--- src/rtl/version_writer_if.sv ---
// version_writer_if: write stream, pin inputs and slot outputs of version_writer.
// The master side is the producer/reader pair; the slave side is version_writer.
interface version_writer_if #(
    parameter int BLOCK_SIZE = 4,
    parameter int DATA_WIDTH = 32
);
    logic                  writeValid;
    logic [DATA_WIDTH-1:0] writeData;
    logic                  writeReady;
    logic                  pinValid;
    logic [BLOCK_SIZE-1:0] pinVersion;
    logic [DATA_WIDTH-1:0] dataOut0;
    logic [DATA_WIDTH-1:0] dataOut1;
    logic [DATA_WIDTH-1:0] dataOut2;
    logic [DATA_WIDTH-1:0] dataOut3;
    logic [BLOCK_SIZE-1:0] versionOut0;
    logic [BLOCK_SIZE-1:0] versionOut1;
    logic [BLOCK_SIZE-1:0] versionOut2;
    logic [BLOCK_SIZE-1:0] versionOut3;
    logic [3:0]            slotValid;
    logic [BLOCK_SIZE-1:0] currentVersion;
    logic                  stalled;

    modport master (
        output writeValid, writeData, pinValid, pinVersion,
        input  writeReady, dataOut0, dataOut1, dataOut2, dataOut3,
               versionOut0, versionOut1, versionOut2, versionOut3,
               slotValid, currentVersion, stalled
    );

    modport slave (
        input  writeValid, writeData, pinValid, pinVersion,
        output writeReady, dataOut0, dataOut1, dataOut2, dataOut3,
               versionOut0, versionOut1, versionOut2, versionOut3,
               slotValid, currentVersion, stalled
    );
endinterface

--- src/rtl/version_writer.sv ---
// version_writer: tags each accepted word with a wrapping, never-zero version
// and keeps the four most recent versions in a ring of slots.
// Optional feature macro: PIN_PROTECT_EN (eviction guard on the oldest slot
// plus the registered stalled flag). Without it, pin inputs are ignored.
module version_writer #(
    parameter int BLOCK_SIZE = 4,
    parameter int DATA_WIDTH = 32
) (
    input logic             clk,
    input logic             rst,
    version_writer_if.slave bus
);

    typedef enum logic {
        FILL,
        STEADY
    } state_t;

    localparam logic [BLOCK_SIZE-1:0] VER_ONE = BLOCK_SIZE'(1);
    localparam logic [BLOCK_SIZE-1:0] VER_MAX = '1;

    state_t                state;
    state_t                state_next;
    logic [1:0]            wr_ptr;
    logic [BLOCK_SIZE-1:0] next_version;
    logic [BLOCK_SIZE-1:0] current_version;
    logic [DATA_WIDTH-1:0] slot_data [4];
    logic [BLOCK_SIZE-1:0] slot_ver  [4];
    logic [3:0]            slot_valid;
    logic                  ready;
    logic                  transfer;
    logic                  pin_block;

`ifdef PIN_PROTECT_EN
    logic stalled_q;

    // A live pin on the version about to be evicted blocks the write.
    always_comb begin
        pin_block = bus.pinValid && (slot_ver[wr_ptr] == bus.pinVersion);
    end

    // Remember that the previous edge saw a refused request.
    always_ff @(posedge clk) begin
        if (rst) begin
            stalled_q <= 1'b0;
        end else begin
            stalled_q <= bus.writeValid && !ready;
        end
    end

    assign bus.stalled = stalled_q;
`else
    logic unused_pin;

    assign unused_pin  = bus.pinValid | (|bus.pinVersion);
    assign pin_block   = 1'b0;
    assign bus.stalled = 1'b0;
`endif

    // Ready: always open while filling; in steady state only the pin can close it.
    always_comb begin
        // NOTE: every always_comb output gets a default first so no path leaves it unassigned (no latch).
        ready = !rst;
        if (state == STEADY) begin
            ready = !rst && !pin_block;
        end
    end

    assign transfer = bus.writeValid && ready;

    // Next state: leave FILL on the write that occupies the last empty slot.
    always_comb begin
        state_next = state;
        case (state)
            FILL: begin
                if (transfer && (&(slot_valid | (4'b0001 << wr_ptr)))) begin
                    state_next = STEADY;
                end
            end
            STEADY:  state_next = STEADY;
            default: state_next = FILL;
        endcase
    end

    // State register; reset is the only way back to FILL.
    always_ff @(posedge clk) begin
        // NOTE: sequential state uses non-blocking assignments so every register samples pre-edge values.
        if (rst) begin
            state <= FILL;
        end else begin
            state <= state_next;
        end
    end

    // Slot ring, write pointer and version counter.
    always_ff @(posedge clk) begin
        if (rst) begin
            wr_ptr          <= '0;
            next_version    <= VER_ONE;
            current_version <= '0;
            slot_valid      <= '0;
            // NOTE: the slot storage is reset on purpose; empty slots must read as data 0 / version 0.
            for (int i = 0; i < 4; i++) begin
                slot_data[i] <= '0;
                slot_ver[i]  <= '0;
            end
        end else if (transfer) begin
            slot_data[wr_ptr]  <= bus.writeData;
            slot_ver[wr_ptr]   <= next_version;
            slot_valid[wr_ptr] <= 1'b1;
            current_version    <= next_version;
            wr_ptr             <= wr_ptr + 2'd1;
            // Version 0 means empty, so the counter wraps from all-ones back to 1.
            next_version       <= (next_version == VER_MAX) ? VER_ONE : next_version + VER_ONE;
        end
    end

    assign bus.writeReady     = ready;
    assign bus.dataOut0       = slot_data[0];
    assign bus.dataOut1       = slot_data[1];
    assign bus.dataOut2       = slot_data[2];
    assign bus.dataOut3       = slot_data[3];
    assign bus.versionOut0    = slot_ver[0];
    assign bus.versionOut1    = slot_ver[1];
    assign bus.versionOut2    = slot_ver[2];
    assign bus.versionOut3    = slot_ver[3];
    assign bus.slotValid      = slot_valid;
    assign bus.currentVersion = current_version;

endmodule

--- src/flat_wrapper.sv ---
// flat-port wrapper written by rule: the top's interface ports become plain ports
module version_writer_flat 
#(
    parameter int BLOCK_SIZE = 4,
    parameter int DATA_WIDTH = 32
)
  (clk, rst, bus_writeValid, bus_writeData, bus_pinValid, bus_pinVersion, bus_writeReady, bus_dataOut0, bus_dataOut1, bus_dataOut2, bus_dataOut3, bus_versionOut0, bus_versionOut1, bus_versionOut2, bus_versionOut3, bus_slotValid, bus_currentVersion, bus_stalled);
  version_writer_if #(.BLOCK_SIZE(BLOCK_SIZE), .DATA_WIDTH(DATA_WIDTH)) bus_i ();
  input logic clk;
  input logic rst;
  input wire logic [$bits(bus_i.writeValid)-1:0] bus_writeValid;
  input wire logic [$bits(bus_i.writeData)-1:0] bus_writeData;
  input wire logic [$bits(bus_i.pinValid)-1:0] bus_pinValid;
  input wire logic [$bits(bus_i.pinVersion)-1:0] bus_pinVersion;
  output wire logic [$bits(bus_i.writeReady)-1:0] bus_writeReady;
  output wire logic [$bits(bus_i.dataOut0)-1:0] bus_dataOut0;
  output wire logic [$bits(bus_i.dataOut1)-1:0] bus_dataOut1;
  output wire logic [$bits(bus_i.dataOut2)-1:0] bus_dataOut2;
  output wire logic [$bits(bus_i.dataOut3)-1:0] bus_dataOut3;
  output wire logic [$bits(bus_i.versionOut0)-1:0] bus_versionOut0;
  output wire logic [$bits(bus_i.versionOut1)-1:0] bus_versionOut1;
  output wire logic [$bits(bus_i.versionOut2)-1:0] bus_versionOut2;
  output wire logic [$bits(bus_i.versionOut3)-1:0] bus_versionOut3;
  output wire logic [$bits(bus_i.slotValid)-1:0] bus_slotValid;
  output wire logic [$bits(bus_i.currentVersion)-1:0] bus_currentVersion;
  output wire logic [$bits(bus_i.stalled)-1:0] bus_stalled;
  assign bus_i.writeValid = bus_writeValid;
  assign bus_i.writeData = bus_writeData;
  assign bus_i.pinValid = bus_pinValid;
  assign bus_i.pinVersion = bus_pinVersion;
  assign bus_writeReady = bus_i.writeReady;
  assign bus_dataOut0 = bus_i.dataOut0;
  assign bus_dataOut1 = bus_i.dataOut1;
  assign bus_dataOut2 = bus_i.dataOut2;
  assign bus_dataOut3 = bus_i.dataOut3;
  assign bus_versionOut0 = bus_i.versionOut0;
  assign bus_versionOut1 = bus_i.versionOut1;
  assign bus_versionOut2 = bus_i.versionOut2;
  assign bus_versionOut3 = bus_i.versionOut3;
  assign bus_slotValid = bus_i.slotValid;
  assign bus_currentVersion = bus_i.currentVersion;
  assign bus_stalled = bus_i.stalled;
  version_writer #(.BLOCK_SIZE(BLOCK_SIZE), .DATA_WIDTH(DATA_WIDTH)) u_core (.clk(clk), .rst(rst), .bus(bus_i));
endmodule
--- config.mk ---
export PLATFORM = ihp-sg13g2
export DESIGN_NAME = version_writer_flat
export DESIGN_NICKNAME = d
export VERILOG_FILES = /design/src/rtl/version_writer_if.sv /design/src/rtl/version_writer.sv /design/src/flat_wrapper.sv
export SDC_FILE = /design/constraint.sdc
export NUM_CORES = 1
export LEC_CHECK = 0
export ABC_AREA = 1
export BUFFER_PORTS_ARGS = -buffer_cell sg13g2_buf_2
export CAP_MARGIN = 20
export CELL_PAD_IN_SITES_DETAIL_PLACEMENT = 1
export CELL_PAD_IN_SITES_GLOBAL_PLACEMENT = 2
export CORE_MARGIN = 20
export CORE_UTILIZATION = 31
export CTS_CLUSTER_DIAMETER = 30
export DETAILED_ROUTE_END_ITERATION = 6
export PLACE_DENSITY = 0.79
export SYNTH_ARGS = -nofsm -noshare
export SYNTH_HDL_FRONTEND = slang
export SYNTH_SLANG_ARGS = --single-unit
--- constraint.sdc ---
create_clock -name clk -period 1 [get_ports clk]
set_clock_uncertainty 0.1 [all_clocks]
set_input_delay 0.05 -clock clk [delete_from_list [all_inputs] [get_ports clk]]
set_output_delay 0.05 -clock clk [all_outputs]
set_load 0.01 [all_outputs]
; Word level (Yosys, flattened, before mapping)
; Memory sizes are Yosys's and may differ from the RTL's.
; Cells that the tools add are included.
[classes]
add_sub_neg = 2
mul = 0
n_div = 0
n_lt_le_gt_ge = 2
eq_ne = 1
shifts = 0
mux = 14
n_bitwise = 1
n_reduce_logical = 5
[op_table]
columns = cell, count
row1 = $mux 32, 1
row2 = $reduce_or 32->1, 1
row3 = $mux 1, 8
row4 = $mux 4, 2
row5 = $add 4x1->4 const B, 1
row6 = $eq 4x4->1 const B, 1
row7 = $mux 2, 2
row8 = $or 4x4->4, 1
row9 = $reduce_or 4->1, 1
row10 = $lt 2x3->1 const B, 1
row11 = $add 2x1->2 const B, 1
row12 = $demux 1 s2, 1
row13 = $ge 2x1->1 const B, 1
row14 = $logic_and 1x1->1, 2
row15 = $logic_not 1->1, 1
[totals]
reg_bits = 14
latchBits = 0
mem_bits_rw = 144
mem_bits_ro = 0
output_inout_bits = 154
n_memories = 2
[memory_table]
columns = memory, words, width, read_ports, rd_clocked_by_memory_dff, wr, line_no
row1 = u_core.slot_data, 4, 32, 4, 0, 4, version_writer.sv:27  ; logic [DATA_WIDTH-1:0] slot_data [4];
row2 = u_core.slot_ver, 4, 4, 4, 0, 4, version_writer.sv:28  ; logic [BLOCK_SIZE-1:0] slot_ver [4];

; Depth between registers and ports, before layout
; Gate-level depths: netlist of the first run.
[logic_depth]
ltp_word = 7
ltp_mapped = 8
ltp_nobuf = 6

; Least setup slack after synthesis of the first run
; OpenSTA, ideal clock, no wires.
[synth_timing]
kind = reg-to-reg
from = register u_core.wr_ptr[0]
to = memory u_core.slot_data[3][12]
arrival_time_ns = 0.757
slack_ns = 0.024
stages_incl_launch_ff = 9
path_buffers = 4
path_cell_list = dfrbpq_1 -> buf_4 -> nand3_1 -> buf_2 -> nor2_1 -> buf_4 -> buf_8 -> nand2_1 -> nand2_1
[synth_lines]
columns = element, line_no
row1 = start: declaration, version_writer.sv:24  ; logic [1:0] wr_ptr;
row2 = start signal: assignment, version_writer.sv:112  ; wr_ptr <= wr_ptr + 2'd1;
row3 = end: declaration, version_writer.sv:27

==> impl_metrics.yaml, run 1 <==
global_routing:
  grt_pass1_vias: 6540
  antenna_found_initial: 0
  grt_pass1_wl_mm: 49.38
  grt_usage_pct: 7.606
  grt_start_max_net_pins: 17
  overflow: 0
clock_tree:
  clkTransAtPathRegs_ns: 0.03
  cts_max_level: 5
  clock_sinks: 158
  clockBufferDepth: 3
  cts_root_buf: "buf_8"
  cts_tree: "built"
  cts_buffers: 49
  worstSkewPairLatency_ns: 0.37
  cts_hold_buf: 38
routing:
  drt_iter0_drc: 178
  viasPerCell: 4.871
  route.metal3.wl_mm: 14.85
  totalWireLength_mm: 33.17
  drcViolationCount: 0
  vias: 5821
  top_layer_used: "Metal4"
  routedWlPerCell_um: 27.76
  drtAntennaViolNets: 0
  dr.pass1.iters: 4
  dr_wl_metal4_um: 332
  routedLengthmetal2_mm: 17.99
worst_hold_path:
  worstHoldPathType: "input port to flip-flop"
floorplan:
  taps: 0
  die_h_um: 239.9
  core.rowCount: 52
  fp.coreArea_um2: 39250
  ioPinCount: 194
  start_util_pct: 31.56
  die_area_um2: 57550
  die_w_um: 239.9
timing:
  hold_violations: 4
  fin_ws_ns: -0.01383
  whs_ns: -0.2130
  period_minus_slack_ns: 1.014
  tightestPinTransition_ns: 0.1748
  max_freq_mhz: 986.4
  finalCritPeriodShare_pct: 101.4
  rsz0062_at_grt: "yes"
  slew_viol_final: 0
  timing.final.setup_violations: 9
  drv_fanout: 1
  relSlewSlack_pct: 93.03
setup_path:
  path_class: "flip-flop to flip-flop"
  required_ns: 1.15
  cp.arrival_ns: 1.16
  end_kind: "flip-flop"
  cp_max_fo: 8
  worst_setup_path_start_kind: "flip-flop"
power_and_ir_drop:
  vdd_drop_max_mv: 34.06
  powerDensity_nw_per_um2: 897.7
  total_leakage_power_nw: 1321
yosys:
  yosys.area.top_type: "dfrbpq_1"
  syn_area_um2: 12390
  ys_ff_latch: 158
  ys_warn_count: 1
  yosysMostFrequentCell: "nand2_1"
  synth_area_leaders: "dfrbpq_1 (62%), nand2_1 (17%), nand3_1 (11%)"
  synth_compound_area_share_pct: 1.128
  synth.top_cell.area_share_pct: 62.49
  ys_seq_area_share_pct: 62.49
  synthXorXnorAreaFrac_pct: 0
  synth-simple-area-share_pct: 29.54
  synth_mux_area_share_pct: 0
  yosysUniqueCellTypes: 20
  avgSynthCellArea_um2: 17.57
  netlist_instances: 705
  netlist_top_cells_count: "nand2_1 (294), dfrbpq_1 (158), nand3_1 (145)"
  synth_comb_area_leader: "simple AND/OR/NAND/NOR gates"
  synth-main-ff-cell: "dfrbpq_1"
layout:
  area_delta_synth_final_pct: 50.71
  fillCellCount: 2660
  drive_above_1_share_pct: 30.29
  n_antenna_cell: 0
  regArea_um2: 7744
  final_core_util_pct: 47.56
  multi_input_area_um2: 3935
  nets: 1235
place:
  hpwl_mm: 25.32
  place_congestion: 0.5400
  port_buffers: 187
status:
  violations: "hold timing, fanout limit, setup timing"
  outcome: "complete, but fails checks"
job:
  cap_violations: 0
power breakdown:
part | internal, mW | switching (mW)
clock network | 4.75 | 2.16
registers | 8.83 | 0.0765
logic | 0.444 | 0.507
total | 14.0 | 2.74
worst paths after layout:
check	startpoint	to	slack, ns	depth (start not counted)
max	u_core.wr_ptr[1]$_SDFFE_PP0P_	u_core.slot_data[2][4]$_SDFFCE_PN0P_	-0.01	8
min	bus_writeData[21]	u_core.slot_data[3][21]$_DFFE_PP_	-0.21	3
max reg2reg	u_core.wr_ptr[1]$_SDFFE_PP0P_	u_core.slot_data[2][4]$_SDFFCE_PN0P_	-0.01	8
min reg2reg	u_core.slot_data[1][8]$_SDFFCE_PN0P_	u_core.slot_data[1][8]$_SDFFCE_PN0P_	0.19	2
cell families (layout without fill, tap and decap cells):
logic type	count (synthesis)	after routing
buffers and inverters	66	399
other	2	159
AO/OA/AOI/OAI	15	15
flip-flops	158	158
AND/OR/NAND/NOR	464	464
stage by stage:
step / instances / setup TNS, ns / setup slack [ns] / power, mW / area, um^2
3_5_place_dp: 1095 / -2.529 / -0.07870 / 9.776 / 15750
6_report: 1195 / -0.05949 / -0.01383 / 16.76 / 18670
5_1_grt: 1195 / -5.336 / -0.08707 / 17.26 / 18670
3_3_place_gp: 1095 / -0.3327 / -0.03419 / 9.764 / 15750
2_1_floorplan: 862 / 0 / 0.02366 / 9.325 / 13530
4_1_cts: 1189 / -0.5517 / -0.03723 / 16.82 / 18060
cells in the final DEF (no fill, tap or decap), drive strengths merged:
cell,count
buf,342
nand2,298
tiehi,158
dfrbpq,158
nand3,145
dlygate4sd3,38
inv,19
nor2,15
o21ai,8
a21oi,6
nor2b,4
nor3,2
a21o,1
tielo,1
final cells by class:
cell class	count	area share [%]
clock buffer	49	8.057
timing repair buffer	331	22.34
clock inverter	2	0.05831
sequential	158	41.48
inverter	17	0.7970
tie	159	6.181
multi-input combinational	479	21.08
critical path, stage by stage, from the launching register on:
cell	delay [ns]
dfrbpq_2	0.21
inv_1	0.04
nor2_1	0.07
nand2_2	0.09
buf_2	0.10
buf_8	0.09
buf_8	0.08
nand3_1	0.05
nand2_1	0.06
timing repair:
item	4_1_cts	5_1_grt
setup buffers	6	6
hold endpoints to repair	136	4
pin swaps	1	6
endpoints found under the setup margin	120	138
resized for setup	24	77
layer usage:
metal	vias up	GRT usage, %
Metal5	-	0
Metal4	0	0
Metal3	32	12.36
Metal2	2568	18.73
Metal1	3221	-
state kept, by name, indices dropped and copies added (netlist names):
register / cells
u_core.bus.currentVersion: 4
u_core.bus.slotValid: 4
u_core.next_version: 4
u_core.slot_data: 128
u_core.slot_ver: 16
u_core.wr_ptr: 2
Note: power is estimated with default switching activity, not from simulation.
==> run 2, diff against run 1 <==
--- a/config.mk
+++ b/config.mk
@@ -14,7 +14,7 @@
 export CORE_UTILIZATION = 31
 export CTS_CLUSTER_DIAMETER = 30
 export DETAILED_ROUTE_END_ITERATION = 6
-export PLACE_DENSITY = 0.79
+export PLACE_DENSITY_LB_ADDON = 0.15
 export SYNTH_ARGS = -nofsm -noshare
 export SYNTH_HDL_FRONTEND = slang
 export SYNTH_SLANG_ARGS = --single-unit
==> run 2 against run 1 <==
  * The flow finishes with violations (fanout limit, setup timing)
  * First-iteration DRC count is 16% higher
  * Register-to-register slack worse by 0.03 ns
  * Worst hold slack better by 0.26 ns
  * Wire length is 1.4% higher
  * Sequential share of layout area is 1.7 points lower
  * Largest cell class unchanged
  * Largest power group unchanged
==> impl_metrics.yaml, run 2 (synthesis results as in run 1) <==
layout:
  fillCellCount: 2570
  largest_register: "u_core.slot_data"
  area_delta_synth_final_pct: 57.29
  fin_cells: 1213
  nets: 1253
  final_cell_mix: "buf_2 (204), nand2_1 (187), tiehi (158), dfrbpq_1 (156), nand3_1 (145)"
  largest_reg_flops: 128
  n_antenna_cell: 0
  final_core_util_pct: 49.64
  reg.largest.list: "u_core.slot_data: 128 flops, u_core.slot_ver: 16 flops"
  drive_above_1_share_pct: 36.03
  layout_commonest_cell: "buf_2"
global_routing:
  grt_pass1_vias: 6664
  grt_pass1_wl_mm: 49.78
  overflow: 0
  antenna_found_initial: 0
  grt_usage_pct: 7.671
  grt_start_max_net_pins: 17
floorplan:
  die_h_um: 239.9
  die_area_um2: 57550
  core.rowCount: 52
  ioPinCount: 194
  taps: 0
  fp.coreArea_um2: 39250
  die_w_um: 239.9
  start_util_pct: 31.56
timing:
  max_freq_mhz: 959.1
  slew_viol_final: 0
  tightestPinTransition_ns: 0.1753
  hold_violations: 0
  fin_ws_ns: -0.04260
  finalSetupTns_ns: -0.4638
  timing.final.setup_violations: 32
  rsz0062_at_grt: "yes"
  relSlewSlack_pct: 93.01
  drv_fanout: 1
  period_minus_slack_ns: 1.043
  finalCritPeriodShare_pct: 104.3
  whs_ns: 0.04864
place:
  dp_cells: 1102
  hpwl_mm: 25.32
  place_congestion: 0.5482
  port_buffers: 187
routing:
  drtAntennaViolNets: 0
  vias: 5947
  drcViolationCount: 0
  dr.pass1.iters: 4
  viasPerCell: 4.903
  totalWireLength_mm: 33.65
  routedWlPerCell_um: 27.74
  drt_iter0_drc: 207
worst_hold_path:
  worstHoldPathType: "input port to flip-flop"
  worstHoldPathCells: 7
clock_tree:
  cts_tree: "built"
  cts_root_buf: "buf_8"
  cts_max_level: 5
  clock_sinks: 158
  cts_buffers: 49
  worstSkewPairLatency_ns: 0.37
  clockBufferDepth: 3
  clkTransAtPathRegs_ns: 0.03
setup_path:
  cp_max_fo: 8
  required_ns: 1.15
  r2r_cells: 8
  path_class: "flip-flop to flip-flop"
  worst_setup_path_start_kind: "flip-flop"
  end_kind: "flip-flop"
  cp.arrival_ns: 1.19
status:
  violations: "fanout limit, setup timing"
  outcome: "complete, but fails checks"
job:
  cap_violations: 0
power_and_ir_drop:
  vdd_drop_max_mv: 13.37
  powerDensity_nw_per_um2: 866.0
  total_leakage_power_nw: 1301
[run 2: cell types whose count changed in the layout (fill, tap and decap cells not counted)]
cell,previous run,this run
buf_2,206,204
nand2_1,261,187
nor2_2,4,6
nand2_2,37,111
buf_4,12,5
dlygate4sd3_1,38,36
inv_16,1,2
buf_1,28,48
buf_16,25,40
buf_8,71,64
nor2_1,11,9
inv_8,2,1
dlygate4sd2_1,0,1
[run 2: repair_timing]
action	4_1_cts	5_1_grt
hold buffers	36	1
setup buffers	9	15
gates resized for setup	33	163
setup endpoints to repair	117	129
hold endpoints to repair	145	1
pin swaps	1	52
[run 2: cell type report]
class                           instances  area, um^2  area share (%)
Sequential cell                       158        7744           39.75
Clock inverter                          2       10.89         0.05588
Clock buffer                           49        1504           7.720
Tie cell                              159        1154           5.923
Timing Repair Buffer                  349        4694           24.09
Inverter                               17       165.1          0.8475
Multi-Input combinational cell        479        4211           21.61
[run 2: critical path: stages, from the launching register on]
cell	delay (ns)
dfrbpq_2	0.19
buf_2	0.09
nor2_2	0.05
nand2_2	0.11
buf_8	0.12
buf_16	0.08
buf_16	0.08
nand3_1	0.04
nand2_1	0.06
[run 2: layer usage]
metal | vias up | routed length [um] | share of wire [%] | GRT usage [%]
Metal5 | - | 0 | 0 | 0
Metal2 | 2680 | 17740 | 53 | 17.85
Metal1 | 3257 | - | - | -
Metal4 | 0 | 29 | 0.086 | 0
Metal3 | 10 | 15880 | 47 | 13.28
[run 2: worst paths after layout]
check	startpoint	to	slack, ns
max	u_core.wr_ptr[0]$_SDFFE_PP0P_	u_core.slot_data[2][16]$_SDFFCE_PN0P_	-0.04
min	bus_writeValid	u_core.slot_data[3][31]$_DFFE_PP_	0.05
max reg2reg	u_core.wr_ptr[0]$_SDFFE_PP0P_	u_core.slot_data[2][16]$_SDFFCE_PN0P_	-0.04
min reg2reg	u_core.slot_data[1][18]$_SDFFCE_PN0P_	u_core.slot_data[1][18]$_SDFFCE_PN0P_	0.19
[run 2: power breakdown]
part	switching [mW]	internal [mW]
clock network	2.18	4.75
registers	0.0762	8.83
logic	0.551	0.493
[run 2: through the flow]
step	cell area (um^2)	total power [mW]	setup WS, ns
after floorplan	13530	9.325	0.02366
after global placement	15830	9.773	-0.07972
after detailed placement	15840	9.781	-0.3082
after CTS	18400	16.86	-0.03608
after global routing	19480	17.38	-0.07638
final	19480	16.87	-0.04260
==> run 3, diff against run 2 <==
--- a/config.mk
+++ b/config.mk
@@ -15,6 +15,7 @@
 export CTS_CLUSTER_DIAMETER = 30
 export DETAILED_ROUTE_END_ITERATION = 6
 export PLACE_DENSITY_LB_ADDON = 0.15
+export SETUP_SLACK_MARGIN = 0.02
 export SYNTH_ARGS = -nofsm -noshare
 export SYNTH_HDL_FRONTEND = slang
 export SYNTH_SLANG_ARGS = --single-unit
==> run 3 against run 2 <==
  * The flow still finishes with violations (fanout limit, setup timing)
  * Setup slack improved by 0.031 ns
  * Critical endpoint unchanged
  * Highest routed layer unchanged
  * Count of clock-buffer cells in the layout did not move
  * Combinational power barely moved
  * Flip-flop and latch count did not move
  * Final cell count fell by 0.74%
==> impl_metrics.yaml, run 3 (synthesis results as in run 1) <==
status:
  outcome: "complete, but fails checks"
  violations: "fanout limit, setup timing"
power_and_ir_drop:
  powerDensity_nw_per_um2: 873.4
  vdd_drop_max_mv: 13.69
  total_leakage_power_nw: 1308
place:
  port_buffers: 187
  dp_cells: 1102
  hpwl_mm: 25.32
  place_congestion: 0.5482
timing:
  tightestPinTransition_ns: 0.1746
  max_freq_mhz: 988.8
  rsz0062_at_grt: "yes"
  finalCritPeriodShare_pct: 101.1
  drv_fanout: 1
  hold_violations: 0
  whs_ns: 0.007582
  relSlewSlack_pct: 93.04
  period_minus_slack_ns: 1.011
  slew_viol_final: 0
  timing.final.setup_violations: 15
  finalSetupTns_ns: -0.08732
  fin_ws_ns: -0.01132
layout:
  final_cell_mix: "buf_2 (210), nand2_1 (205), tiehi (158), dfrbpq_1 (156), nand3_1 (145)"
  drive_above_1_share_pct: 34.97
  nets: 1244
  layout_commonest_cell: "buf_2"
  largest_reg_flops: 128
  area_delta_synth_final_pct: 55.65
  reg.largest.list: "u_core.slot_data: 128 flops, u_core.slot_ver: 16 flops"
  final_core_util_pct: 49.12
  fillCellCount: 2585
  fin_cells: 1204
  n_antenna_cell: 0
  largest_register: "u_core.slot_data"
floorplan:
  die_area_um2: 57550
  fp.coreArea_um2: 39250
  die_w_um: 239.9
  taps: 0
  ioPinCount: 194
  die_h_um: 239.9
  core.rowCount: 52
  start_util_pct: 31.56
routing:
  vias: 5908
  drtAntennaViolNets: 0
  drt_iter0_drc: 167
  dr.pass1.iters: 4
  totalWireLength_mm: 33.54
  viasPerCell: 4.907
  drcViolationCount: 0
  routedWlPerCell_um: 27.85
setup_path:
  required_ns: 1.15
  cp_max_fo: 8
  end_kind: "flip-flop"
  cp.arrival_ns: 1.16
  path_delay_family: "buffers and inverters"
  r2r_slack_ns: -0.01
  slowest_delay_ns: 0.19
  crit_chain: "buf_2 -> nor2_2 -> nand2_2 -> buf_8 -> inv_16 -> buf_16 -> buf_16 -> nand2_2 -> nand2_1"
  crit_buf_inv: 5
  worst_setup_path_start_kind: "flip-flop"
  path_class: "flip-flop to flip-flop"
  slowest_stage: "dfrbpq_2"
global_routing:
  grt_pass1_vias: 6650
  grt_start_max_net_pins: 17
  grt_pass1_wl_mm: 49.72
  grt_usage_pct: 7.669
  overflow: 0
  antenna_found_initial: 0
clock_tree:
  clock_sinks: 158
  clkTransAtPathRegs_ns: 0.03
  cts_max_level: 5
  cts_root_buf: "buf_8"
  cts_buffers: 49
  worstSkewPairLatency_ns: 0.37
  cts_tree: "built"
  clockBufferDepth: 3
job:
  cap_violations: 0
worst_hold_path:
  worstHoldPathType: "input port to flip-flop"
## run 3: changes by cell type in the layout (fill, tap and decap cells not counted)
cell           delta
buf_16            -1
inv_16            +1
buf_1             -9
nand2_2          -18
inv_2             +1
dlygate4sd2_1     -1
buf_2             +6
inv_1             -1
inv_8             -1
buf_8             -3
buf_4             -1
nand2_1          +18
## run 3: worst paths after layout
path / endpoint / from / cells past startpoint
setup / recovery: u_core.slot_data[2][16]$_SDFFCE_PN0P_ / u_core.wr_ptr[0]$_SDFFE_PP0P_ / 9
hold / removal: u_core.bus.slotValid[1]$_SDFFE_PP0P_ / rst / 5
setup reg to reg: u_core.slot_data[2][16]$_SDFFCE_PN0P_ / u_core.wr_ptr[0]$_SDFFE_PP0P_ / 9
hold reg to reg: u_core.slot_data[1][18]$_SDFFCE_PN0P_ / u_core.slot_data[1][18]$_SDFFCE_PN0P_ / 2
## run 3: where the power goes
part	internal, mW	switching [mW]
clock network	4.75	2.18
registers	8.83	0.0761
logic	0.473	0.537
## run 3: final cells by class
class / count / area, um^2 / area share, %
repair buffers: 340 / 4538 / 23.54
inverters: 17 / 183.3 / 0.9505
clock inverters: 2 / 10.89 / 0.05647
flip-flops and latches: 158 / 7744 / 40.17
tie cells: 159 / 1154 / 5.985
multi-input cells: 479 / 4146 / 21.50
clock buffers: 49 / 1504 / 7.802
## run 3: stage by stage
stage	power (mW)	cell area, um^2	worst slack [ns]
after detailed placement	9.781	15840	-0.3082
after global placement	9.773	15830	-0.07972
final	16.84	19280	-0.01132
after CTS	16.87	18480	-0.002423
after floorplan	9.325	13530	0.02366
after global routing	17.34	19280	-0.05063
## run 3: timing repair
action                                 CTS  global route
pin swaps                                5            14
setup endpoints to repair              129           140
gates resized for setup                 51           121
hold buffers                            35             1
endpoints found under the hold margin  145             4
setup buffers                           12             4
## run 3: per-layer routing
metal | share of wire (%) | global-route usage, % | up-vias | routed length, um
Metal1 | - | - | 3241 | -
Metal5 | 0 | 0 | - | 0
Metal3 | 47 | 13.29 | 11 | 15820
Metal2 | 53 | 17.83 | 2656 | 17690
Metal4 | 0.063 | 0 | 0 | 21
## run 3: worst min-delay path: cells and delay by family
kind / cells / cell delay, ns
simple gates: 2 / 0.13
buf+inv: 2 / 0.19
compound gates: 1 / 0.06
